## src/rtl/btb_2bit_param.sv

```systemverilog
// Branch target buffer: direct-mapped table with a 2-bit saturating predictor and a mispredict statistic.
// Lookup is zero-cycle from registered state; updates take effect at the next edge. No backpressure: one update per cycle is accepted.
module btb_2bit_param #(
  parameter int         ENTRIES   = 16,
  parameter logic [1:0] ALLOC_CTR = 2'b10,
  parameter int         CNT_W     = 16
) (
  input  logic             clk,
  input  logic             rst_n,
  input  logic [31:0]      pc4,
  output logic             hit,
  output logic             pred_taken,
  output logic [31:0]      pred_target,
  input  logic             upd_en,
  input  logic [31:0]      upd_pc4,
  input  logic             upd_taken,
  input  logic [31:0]      upd_target,
  input  logic             flush,
  output logic [CNT_W-1:0] mispred_cnt
);
  localparam int IDX_W = $clog2(ENTRIES);
  localparam int TAG_W = 30 - IDX_W;

  logic [ENTRIES-1:0] r_valid;
  logic [1:0]         r_ctr    [ENTRIES];
  logic [TAG_W-1:0]   r_tag    [ENTRIES];
  logic [31:0]        r_target [ENTRIES];
  logic [CNT_W-1:0]   r_mispred_cnt;

  logic [IDX_W-1:0] w_idx;
  logic [TAG_W-1:0] w_tag;
  logic [IDX_W-1:0] w_u_idx;
  logic [TAG_W-1:0] w_u_tag;
  logic             w_u_hit;
  logic             w_u_pred;
  logic             w_mispred;
  logic             w_alloc;
  logic             w_train;

  assign w_idx       = pc4[IDX_W+1:2];
  assign w_tag       = pc4[31:IDX_W+2];
  assign hit         = r_valid[w_idx] && (r_tag[w_idx] == w_tag);
  assign pred_taken  = hit & r_ctr[w_idx][1];
  assign pred_target = hit ? r_target[w_idx] : 32'h0;

  // Update path has its own comparator so it never depends on the fetch address.
  assign w_u_idx   = upd_pc4[IDX_W+1:2];
  assign w_u_tag   = upd_pc4[31:IDX_W+2];
  assign w_u_hit   = r_valid[w_u_idx] && (r_tag[w_u_idx] == w_u_tag);
  assign w_u_pred  = w_u_hit & r_ctr[w_u_idx][1];
  assign w_mispred = upd_en && (w_u_pred != upd_taken);
  assign w_alloc   = upd_en && !flush && !w_u_hit && upd_taken;
  assign w_train   = upd_en && !flush && w_u_hit;

  always_ff @(posedge clk or negedge rst_n) begin
    if (!rst_n) begin
      r_valid <= '0;
      for (int i = 0; i < ENTRIES; i++) r_ctr[i] <= 2'b01;
    end else begin
      if (flush)        r_valid          <= '0;
      else if (w_alloc) r_valid[w_u_idx] <= 1'b1;

      if (w_alloc) begin
        r_ctr[w_u_idx] <= ALLOC_CTR;
      end else if (w_train) begin
        if (upd_taken) begin
          if (r_ctr[w_u_idx] != 2'b11) r_ctr[w_u_idx] <= r_ctr[w_u_idx] + 2'd1;
        end else begin
          if (r_ctr[w_u_idx] != 2'b00) r_ctr[w_u_idx] <= r_ctr[w_u_idx] - 2'd1;
        end
      end
    end
  end

  // Tag and target carry no reset; they are only observable behind a set valid bit.
  always_ff @(posedge clk) begin
    if (w_alloc) begin
      r_tag[w_u_idx]    <= w_u_tag;
      r_target[w_u_idx] <= upd_target;
    end else if (w_train && upd_taken) begin
      r_target[w_u_idx] <= upd_target;
    end
  end

  always_ff @(posedge clk or negedge rst_n) begin
    if (!rst_n)                              r_mispred_cnt <= '0;
    else if (w_mispred && r_mispred_cnt != '1) r_mispred_cnt <= r_mispred_cnt + CNT_W'(1);
  end

  assign mispred_cnt = r_mispred_cnt;
endmodule

```

## config.mk

```make
export PLATFORM = ihp-sg13g2
export DESIGN_NAME = btb_2bit_param
export DESIGN_NICKNAME = d
export VERILOG_FILES = /design/src/rtl/btb_2bit_param.sv
export SDC_FILE = /design/constraint.sdc
export NUM_CORES = 1
export LEC_CHECK = 0
export ABC_AREA = 1
export ABC_CLOCK_PERIOD_IN_PS = 2300
export BUFFER_PORTS_ARGS = -buffer_cell sg13g2_buf_2
export CAP_MARGIN = 20
export CORE_UTILIZATION = 53
export DETAILED_ROUTE_END_ITERATION = 8
export GPL_TIMING_DRIVEN = 1
export HOLD_SLACK_MARGIN = 0.05
export PLACE_DENSITY = 0.8
export SLEW_MARGIN = 5
export SYNTH_ARGS = -nofsm -noshare
export SYNTH_HDL_FRONTEND = slang
export SYNTH_SLANG_ARGS = --single-unit
```

## constraint.sdc

```tcl
create_clock -name clk -period 2.3 [get_ports clk]
set_clock_uncertainty 0.2 [all_clocks]
set_input_delay 0.345 -clock clk [delete_from_list [all_inputs] [get_ports clk]]
set_output_delay 0.345 -clock clk [all_outputs]
set_load 0.02 [all_outputs]
```

==> flow_metrics.py, run 1 <==
metrics = {
    "status": {
        "status": "finished with violations",
        "violations": "max-fanout violations, negative setup slack",
    },
    "pwr": {
        "peakVddDrop_mv": 20.31,
        "p_leak_nw": 4630,
        "power_per_cell_area_nw_per_um2": 380.8,
        "total_power_mw": 50.51,
    },
    "sta": {
        "setup_violations": 513,
        "tightest_slew_ns": 0.3353,
        "setup_tns_ns": -111.11,
        "max_freq_mhz": 303.2,
        "worst_slack_ns": -0.9983,
        "finalCritPeriodShare_pct": 143.4,
        "report.final.slew_viol_count": 0,
        "rsz0062_at_grt": "yes",
        "finalHoldViolCount": 0,
        "fin_crit_ns": 3.298,
        "maxSlewHeadroom_pct": 86.63,
        "drv_fanout": 1,
    },
    "routing": {
        "avgViaCountPerCell": 6.434,
        "routed_wl_um": 281200,
        "wire_per_inst_um": 31.17,
        "drt-metal2-wl_um": 131600,
        "route.metal4.wl_um": 35210,
        "route.detailed.drc": 0,
        "final_antenna_net_count": 0,
        "drtIter0Drc": 5722,
        "first_pass_iters": 6,
        "vias": 58050,
        "wl_metal3_um": 112600,
    },
    "hold_path": {
        "hp-class": "register to register",
    },
    "setup_path": {
        "crit_path_max_fanout": 7,
        "cp_cell_sequence": "buf_8, buf_2, buf_1, buf_1, a21oi_1, o21ai_1, nand3_1, nand3_1, a21oi_2, nand4_1, buf_2, nand3b_1, buf_8, buf_1, nor3_2, buf_8, buf_8",
        "critPathLaunchType": "input port",
        "crit_family": "buffers and inverters",
        "crit_type": "input port to primary output",
        "path_buf_inv": 9,
        "cp_slowest_cell": "nand3b_1",
        "cp-end-kind": "primary output",
        "max_stage_delay_ns": 0.31,
        "arrival_ns": 2.75,
        "cpMostUsedCell": "buf_8",
        "cp.required_ns": 1.75,
    },
    "layout": {
        "drive_above_1_share_pct": 18.70,
        "multiInputGateArea_um2": 43800,
        "seq_area_um2": 48610,
        "nets": 9121,
        "n_antenna_cell": 0,
        "fill_cells": 7796,
        "syn2layout_area_growth_pct": 32.39,
    },
    "grt": {
        "antenna_found_initial": 1,
        "grt_start_max_net_pins": 17,
        "grt_pass1_vias": 52535,
        "grt.total_usage_pct": 14.66,
        "grt_pass1_wl_um": 385300,
        "grt_overflow": 0,
    },
    "floorplan": {
        "die_y_um": 469.8,
        "die_area_um2": 220700,
        "ioPinCount": 151,
        "dieWidth_um": 469.8,
        "num_rows": 114,
        "start_util_pct": 53.52,
        "coreArea_um2": 187200,
        "n_tap_cell": 0,
    },
    "placed_design": {
        "place_ws_ns": -1.190,
        "hpwl_um": 194800,
        "globalplace.congestion": 0.5400,
        "io_buffers": 146,
    },
    "yosys": {
        "synth_most_common_cell": "nand2_1",
        "synth_top_area_share_pct": 48.51,
        "syn-cell-area_um2": 100200,
        "netlist_instances": 6969,
        "synth.avg_cell_area_um2": 14.38,
        "yosysWarnings": 1,
        "synth_ff_type": "dfrbpq_1",
        "synth_top_area_cell": "dfrbpq_1",
        "ys_types": 33,
        "yosysSeqAreaShare_pct": 48.51,
        "synth-seq-cells": 992,
        "synth.top_cells.by_count": "1447 x nand2_1, 1033 x o21ai_1, 992 x dfrbpq_1",
        "synthTopCellsByArea": "dfrbpq_1 49%, nand2_1 10%, o21ai_1 9.4%",
    },
    "clock_tree": {
        "cts_inserted_buffers": 173,
        "htreeDepth": 5,
        "clk_latency_ns": 0.42,
        "cts_tree": "built",
        "clockBufferDepth": 4,
        "clockRootBuffer": "buf_16",
        "cts.clk_slew.worst_paths_ns": 0.02,
        "clkSinkCount": 992,
    },
    "flow_run": {
        "drv_cap": 0,
    },
}
## layout make-up
type                    count  share of cell area [%]
tie cells                 928                   5.078
inverters                 445                   1.869
multi-input cells        4921                   33.02
clock buffers             177                   6.053
flip-flops and latches    992                   36.65
repair buffers           1559                   17.33
## path summary, 6_finish.rpt
kind | slack, ns | cells after the start | startpoint | to
max | -1.0 | 17 | pc4[4] | pred_taken
min | 0.08 | 2 | r_ctr[10] | r_ctr[10]
max reg2reg | -0.19 | 20 | r_tag[14][1] | r_tag[5][25]
min reg2reg | 0.08 | 2 | r_ctr[10] | r_ctr[10]
max in group asynchronous | 0.94 | 4 | rst_n | r_ctr[2]
min in group asynchronous | 0.35 | 2 | rst_n | r_ctr[16]
## cells by family after synthesis
group	Yosys count	synth area share [%]
other	1	0.007244
xor gates and xnor gates	35	0.5071
AOI/OAI and AO/OA	1789	16.36
and+or+nand+nor	3079	24.57
buffers and inverters	1055	9.722
DFF	992	48.51
muxes	18	0.3260
## placed cells by master (no fill, tap or decap)
master and n:
dfrbpq_1 987, nor4_2 3, buf_8 289, nand3_1 542, nor2b_2 24, nand2_1 1055
xnor2_1 20, inv_2 11, buf_1 695, xor2_1 15, nor2_2 113, nand3b_1 5
dlygate4sd3_1 55, nor3_2 34, nor3_1 4, or2_1 1, and2_1 51, inv_1 430
inv_8 2, inv_4 2, a21oi_2 13, mux2_1 18, a221oi_1 2, nand2_2 493
nor2b_1 8, buf_16 319, o21ai_1 1033, nand2b_2 1, a21oi_1 657, tiehi 928
nand4_1 3, dfrbpq_2 5, buf_4 66, nor2_1 559, buf_2 312, a22oi_1 84
nand2b_1 183
## timing repair
| action | CTS | global route |
|---|---|---|
| setup endpoints to repair | 506 | 513 |
| pin swaps | 50 | 100 |
| setup buffers | 24 | 77 |
| endpoints found under the hold margin | 336 | 0 |
| hold buffers | 55 | 0 |
| gates resized for setup | 168 | 653 |
## worst register-to-register path, stage by stage, from the launching register on
cell,delay [ns]
dfrbpq_1,0.22
nand3_1,0.09
nand2_1,0.12
nor2_2,0.09
nor2_1,0.07
nor2_2,0.11
nand2_2,0.09
nand2_1,0.07
nand2_2,0.10
nor2_1,0.08
nand3_1,0.10
nor2_2,0.16
nand2_2,0.12
buf_8,0.11
nand2_2,0.08
inv_2,0.06
nand2_2,0.09
buf_8,0.14
buf_8,0.09
nand2_2,0.06
o21ai_1,0.08
## stage by stage
step           instances  utilization (%)  instance area [µm²]  hold WS (ns)
6_report            9022            70.86               132600       0.08453
5_1_grt             9022            70.86               132600       0.07753
4_1_cts             8952            67.98               127300       0.06917
3_5_place_dp        8699            62.48               117000       0.08104
3_3_place_gp        8695            62.47               116900       0.07687
2_1_floorplan       7896                -               107400       0.06636
## metal layers
layer,up-vias,part of all wire (%),track usage [%]
Metal5,-,0.64,0.09964
Metal4,155,13,1.532
Metal3,4478,40,22.37
Metal2,26614,47,35.99
Metal1,26803,-,-
## registers in the layout (all words and copies together) (netlist names)
name,cells
r_target,512
r_tag,416
r_ctr,32
mispred_cnt,16
r_valid,16
## power breakdown
group / switching (mW) / internal, mW / total [mW]
Combinational: 3.37 / 2.38 / 5.75
Clock: 5.72 / 11.2 / 16.9
Sequential: 1.16 / 26.7 / 27.8
No activity file was read; power rests on OpenSTA's default activity.
==> run 2, diff against run 1 <==
--- a/config.mk
+++ b/config.mk
@@ -9,11 +9,13 @@
 export ABC_CLOCK_PERIOD_IN_PS = 2300
 export BUFFER_PORTS_ARGS = -buffer_cell sg13g2_buf_2
 export CAP_MARGIN = 20
+export CORE_ASPECT_RATIO = 0.5
 export CORE_UTILIZATION = 53
 export DETAILED_ROUTE_END_ITERATION = 8
 export GPL_TIMING_DRIVEN = 1
 export HOLD_SLACK_MARGIN = 0.05
 export PLACE_DENSITY = 0.8
+export RECOVER_POWER = 100
 export SLEW_MARGIN = 5
 export SYNTH_ARGS = -nofsm -noshare
 export SYNTH_HDL_FRONTEND = slang
==> flow_metrics.py, run 2 (synthesis results as in run 1) <==
metrics = {
    "sta": {
        "tightest_slew_ns": 0.3960,
        "worst_slack_ns": -0.7023,
        "setup_tns_ns": -348.70,
        "finalHoldViolCount": 0,
        "report.final.slew_viol_count": 0,
        "fin_crit_ns": 3.002,
        "setup_violations": 984,
        "rsz0062_at_grt": "yes",
        "drv_fanout": 1,
        "finalCritPeriodShare_pct": 130.5,
        "max_freq_mhz": 333.1,
        "maxSlewHeadroom_pct": 84.21,
    },
    "floorplan": {
        "n_tap_cell": 0,
        "die_area_um2": 222500,
        "start_util_pct": 53.92,
        "die_y_um": 342.4,
        "dieWidth_um": 649.9,
        "coreArea_um2": 185800,
        "ioPinCount": 151,
        "num_rows": 80,
    },
    "setup_path": {
        "reg2reg_to": "r_ctr[0]",
        "cp.required_ns": 2.40,
        "r2r_start": "r_tag[10][8]",
        "r2r_slack_ns": -0.30,
        "crit_type": "input port to register",
        "crit_family": "simple AND/OR/NAND/NOR gates",
        "max_stage_delay_ns": 0.28,
        "critPathLaunchType": "input port",
        "r2r_cells": 26,
        "cp-end-kind": "register",
        "arrival_ns": 3.10,
        "path_buf_inv": 7,
        "cp_slowest_cell": "nor2_2",
        "crit_path_max_fanout": 8,
        "cpMostUsedCell": "nand2_1",
    },
    "routing": {
        "avgViaCountPerCell": 6.107,
        "routed_wl_um": 256200,
        "drtIter0Drc": 4256,
        "wire_per_inst_um": 28.49,
        "first_pass_iters": 5,
        "route.detailed.drc": 0,
        "vias": 54936,
        "final_antenna_net_count": 0,
    },
    "clock_tree": {
        "clockRootBuffer": "buf_16",
        "clk_latency_ns": 0.42,
        "clkSinkCount": 992,
        "cts.clk_slew.worst_paths_ns": 0.02,
        "clockBufferDepth": 4,
        "htreeDepth": 5,
        "cts_tree": "built",
        "cts_inserted_buffers": 173,
    },
    "grt": {
        "grt_start_max_net_pins": 17,
        "grt_overflow": 0,
        "grt.total_usage_pct": 14.29,
        "grt_pass1_wl_um": 379900,
        "grt_pass1_vias": 51792,
        "antenna_found_initial": 0,
    },
    "hold_path": {
        "hp-class": "register to register",
        "min_to": "r_tag[6][13]",
        "min_path_cells": 2,
        "hold_start": "r_tag[6][13]",
    },
    "layout": {
        "final_common_cell": "nand2_1",
        "syn2layout_area_growth_pct": 28.60,
        "drive_above_1_share_pct": 14.04,
        "fill_cells": 8399,
        "top_regs": "r_target (512), r_tag (416), r_ctr (32)",
        "largest_reg_flops": 512,
        "final_cell_mix": "1394 x nand2_1, 1033 x o21ai_1, 979 x dfrbpq_1",
        "stdcell_area_um2": 128800,
        "nets": 9094,
        "instances_no_fill": 8995,
        "top_register": "r_target",
        "n_antenna_cell": 0,
    },
    "placed_design": {
        "place_ws_ns": -1.104,
        "globalplace.congestion": 0.5107,
        "placed_cells_incl_taps": 8720,
        "placed_area_um2": 117900,
        "io_buffers": 146,
        "hpwl_um": 188500,
    },
    "status": {
        "status": "finished with violations",
        "violations": "max-fanout violations, negative setup slack",
    },
    "pwr": {
        "p_sw_share_pct": 19.64,
        "p_comb_share_pct": 10.9,
        "intPower_mw": 40.15,
        "total_power_mw": 49.97,
        "pwr-share-seq_pct": 55.5,
        "peakVddDrop_mv": 20.23,
        "p_clk_share_pct": 33.7,
        "power_per_cell_area_nw_per_um2": 387.9,
        "p_leak_nw": 4615,
        "p_switching_mw": 9.815,
    },
    "flow_run": {
        "drv_cap": 0,
    },
}
[run 2: cell count changes in the layout (fill, tap and decap cells not counted), sizes merged]
cell,delta
dlygate4sd3,-3
buf,-24
[run 2: repair_timing]
item | 4_1_cts | 5_1_grt
pin swaps | 55 | 35
setup endpoints to repair | 514 | 514
endpoints found under the hold margin | 349 | 0
setup buffers | 39 | 16
gates resized for setup | 162 | 98
hold buffers | 52 | 0
[run 2: power groups by stage]
stage,Sequential (mW),Clock (mW),Combinational [mW]
after floorplan,27.5,0,3.47
after CTS,27.7,16.8,5.26
after global placement,27.7,0,4.84
after global routing,27.9,17.4,6.00
after detailed placement,27.8,0,5.03
final,27.7,16.8,5.43
[run 2: how the worst max path moves through the flow]
stage,cells past startpoint,startpoint,slack [ns],end
after global placement,23,upd_pc4[3],-0.85,r_tag[0][21]
after CTS,15,r_tag[10][8],-0.53,pred_target[17]
final,26,upd_pc4[3],-0.70,r_ctr[0]
after detailed placement,25,upd_pc4[3],-1.10,r_tag[15][16]
after floorplan,30,upd_pc4[2],-0.12,r_ctr[10]
after global routing,16,r_tag[10][8],-0.82,pred_target[28]
[run 2: metrics by stage]
step                util (%)  hold WS (ns)
floorplan                  -       0.06636
global route           69.35       0.08852
finish                 69.35       0.08802
CTS                    69.02       0.06075
global placement       63.42       0.07602
detailed placement     63.43       0.08001
[run 2: final cells by class]
class / count / area [µm²] / area share, %
inverter: 445 / 2489 / 1.932
timing repair buffer: 1532 / 20560 / 15.96
tie: 928 / 6735 / 5.227
sequential: 992 / 48620 / 37.74
multi-input combinational: 4921 / 42410 / 32.91
clock buffer: 177 / 8029 / 6.231
[run 2: worst reg2reg max path: stages (launching register included)]
cell,delay [ns]
dfrbpq_2,0.19
inv_4,0.03
buf_1,0.08
buf_8,0.07
buf_2,0.06
buf_1,0.07
buf_1,0.07
buf_1,0.07
o21ai_1,0.07
nor2_2,0.08
nor2_2,0.05
nor2_2,0.07
nand3_1,0.22
nand2_2,0.14
nor2_2,0.05
nand3_1,0.05
nor2_2,0.05
nand2_2,0.07
buf_8,0.10
nand2_2,0.09
buf_1,0.10
nand2_2,0.06
buf_2,0.10
buf_8,0.08
nand3_1,0.12
nand2_1,0.09
nand2_1,0.06
[run 2: routing by layer]
layer	global-route usage (%)	wire (µm)	up-vias
Metal1	-	-	26712
Metal2	34.65	120900	25011
Metal3	22.49	110500	3128
Metal4	1.236	23930	85
Metal5	0.06176	945	-
==> run 3, diff against run 2 <==
--- a/config.mk
+++ b/config.mk
@@ -16,6 +16,7 @@
 export HOLD_SLACK_MARGIN = 0.05
 export PLACE_DENSITY = 0.8
 export RECOVER_POWER = 100
+export SKIP_CTS_REPAIR_TIMING = 1
 export SLEW_MARGIN = 5
 export SYNTH_ARGS = -nofsm -noshare
 export SYNTH_HDL_FRONTEND = slang
==> flow_metrics.py, run 3 (synthesis results as in run 1) <==
metrics = {
    "sta": {
        "fin_crit_ns": 2.998,
        "worst_slack_ns": -0.6978,
        "report.final.slew_viol_count": 0,
        "setup_tns_ns": -239.42,
        "max_freq_mhz": 333.6,
        "fin_hold_ws_ns": 0.08274,
        "setup_violations": 797,
        "tightest_slew_ns": 0.3757,
        "finalCritPeriodShare_pct": 130.3,
        "drv_fanout": 1,
        "rsz0062_at_grt": "yes",
        "maxSlewHeadroom_pct": 85.02,
        "finalHoldViolCount": 0,
    },
    "routing": {
        "drtIter0Drc": 4655,
        "final_antenna_net_count": 0,
        "first_pass_iters": 5,
        "routed_wl_um": 263700,
        "route.detailed.drc": 0,
        "vias": 55570,
        "wire_per_inst_um": 29.30,
        "avgViaCountPerCell": 6.176,
    },
    "layout": {
        "top_register": "r_target",
        "top_regs": "r_target (512), r_tag (416), r_ctr (32)",
        "final_util_pct": 70.12,
        "final_cell_mix": "1212 x nand2_1, 1033 x o21ai_1, 986 x dfrbpq_1",
        "nets": 9097,
        "final_common_cell": "nand2_1",
        "syn2layout_area_growth_pct": 30.04,
        "n_antenna_cell": 0,
        "largest_reg_flops": 512,
        "drive_above_1_share_pct": 16.35,
    },
    "placed_design": {
        "io_buffers": 146,
        "hpwl_um": 188500,
        "place_ws_ns": -1.104,
        "globalplace.congestion": 0.5107,
    },
    "floorplan": {
        "die_y_um": 342.4,
        "num_rows": 80,
        "start_util_pct": 53.92,
        "ioPinCount": 151,
        "die_area_um2": 222500,
        "n_tap_cell": 0,
        "coreArea_um2": 185800,
        "dieWidth_um": 649.9,
    },
    "grt": {
        "grt_overflow": 0,
        "grt_start_max_net_pins": 17,
        "grt.total_usage_pct": 14.04,
        "grt-busiest-layer": "Metal2",
        "metal3_usage_pct": 22.31,
        "antenna_found_initial": 0,
        "metal2_usage_pct": 33.90,
        "grt_use_metal4_pct": 1.057,
        "grt_pass1_vias": 51106,
        "grt_pass1_wl_um": 372900,
    },
    "clock_tree": {
        "htreeDepth": 5,
        "cts.clk_slew.worst_paths_ns": 0.02,
        "clockBufferDepth": 4,
        "cts_tree": "built",
        "clk_latency_ns": 0.43,
        "clockRootBuffer": "buf_16",
        "cts_inserted_buffers": 173,
        "clkSinkCount": 992,
    },
    "setup_path": {
        "critPathLaunchType": "input port",
        "crit_type": "input port to primary output",
        "cp.required_ns": 1.75,
        "arrival_ns": 2.45,
        "cp-end-kind": "primary output",
        "crit_path_max_fanout": 8,
    },
    "pwr": {
        "p_sw_share_pct": 19.86,
        "intPower_mw": 40.21,
        "pwr-share-seq_pct": 55.3,
        "peakVddDrop_mv": 18.67,
        "p_leak_nw": 4577,
        "p_clk_share_pct": 33.6,
        "p_switching_mw": 9.964,
        "power_per_cell_area_nw_per_um2": 385.2,
        "p_comb_share_pct": 11.1,
    },
    "status": {
        "status": "finished with violations",
        "violations": "max-fanout violations, negative setup slack",
    },
    "flow_run": {
        "drv_cap": 0,
    },
    "hold_path": {
        "hp-class": "register to register",
    },
}
## run 3: changes by cell type in the layout (fill, tap and decap cells not counted), sizes merged
cell,delta
buf,+4
dlygate4sd3,-1
## run 3: path summary, 6_finish.rpt
| check | startpoint | endpoint | slack (ns) | cells past startpoint |
|---|---|---|---|---|
| hold reg to reg | r_ctr[10] | r_ctr[10] | 0.08 | 2 |
| setup reg to reg | r_tag[7][16] | r_tag[7][11] | -0.12 | 21 |
| setup / recovery | pc4[4] | pred_target[1] | -0.70 | 20 |
| max in group asynchronous | rst_n | r_valid[1] | 0.76 | 5 |
| hold / removal | r_ctr[10] | r_ctr[10] | 0.08 | 2 |
| min in group asynchronous | rst_n | mispred_cnt[6] | 0.43 | 2 |
## run 3: layer usage
metal   wire length [µm]  up-vias
Metal4             25570       96
Metal1                 -    26721
Metal5              1318        -
Metal2            125000    25362
Metal3            111700     3391
## run 3: critical path: stages
cell,delay [ns]
buf_8,0.07
buf_16,0.09
buf_8,0.08
buf_2,0.09
buf_4,0.12
buf_4,0.12
nand2b_1,0.09
nand3_1,0.07
nand3_1,0.11
nand3_1,0.13
a21oi_1,0.10
a21oi_1,0.12
nand4_1,0.17
nor2_1,0.10
nand2_2,0.11
buf_16,0.11
buf_16,0.09
buf_8,0.08
nor3_2,0.11
buf_2,0.13
## run 3: layout make-up
cell class	count	area (µm²)
timing repair buffer	1535	21200
inverter	445	2489
fill	8162	55510
tie	928	6735
clock buffer	177	8029
multi-input combinational	4921	43220
sequential	992	48610
## run 3: per-stage QoR
stage | cell area, µm² | total power [mW] | cells
floorplan | 107400 | 30.95 | 7896
global placement | 117800 | 32.58 | 8716
detailed placement | 117900 | 32.84 | 8720
CTS | 125900 | 49.56 | 8897
global route | 130300 | 51.49 | 8998
finish | 130300 | 50.18 | 8998
## run 3: power by group through the flow
stage | Sequential (mW) | Combinational, mW | Clock [mW]
after floorplan | 27.5 | 3.47 | 0
after global placement | 27.7 | 4.84 | 0
after detailed placement | 27.8 | 5.03 | 0
after CTS | 27.7 | 5.12 | 16.8
after global routing | 27.9 | 6.12 | 17.5
final | 27.8 | 5.57 | 16.9
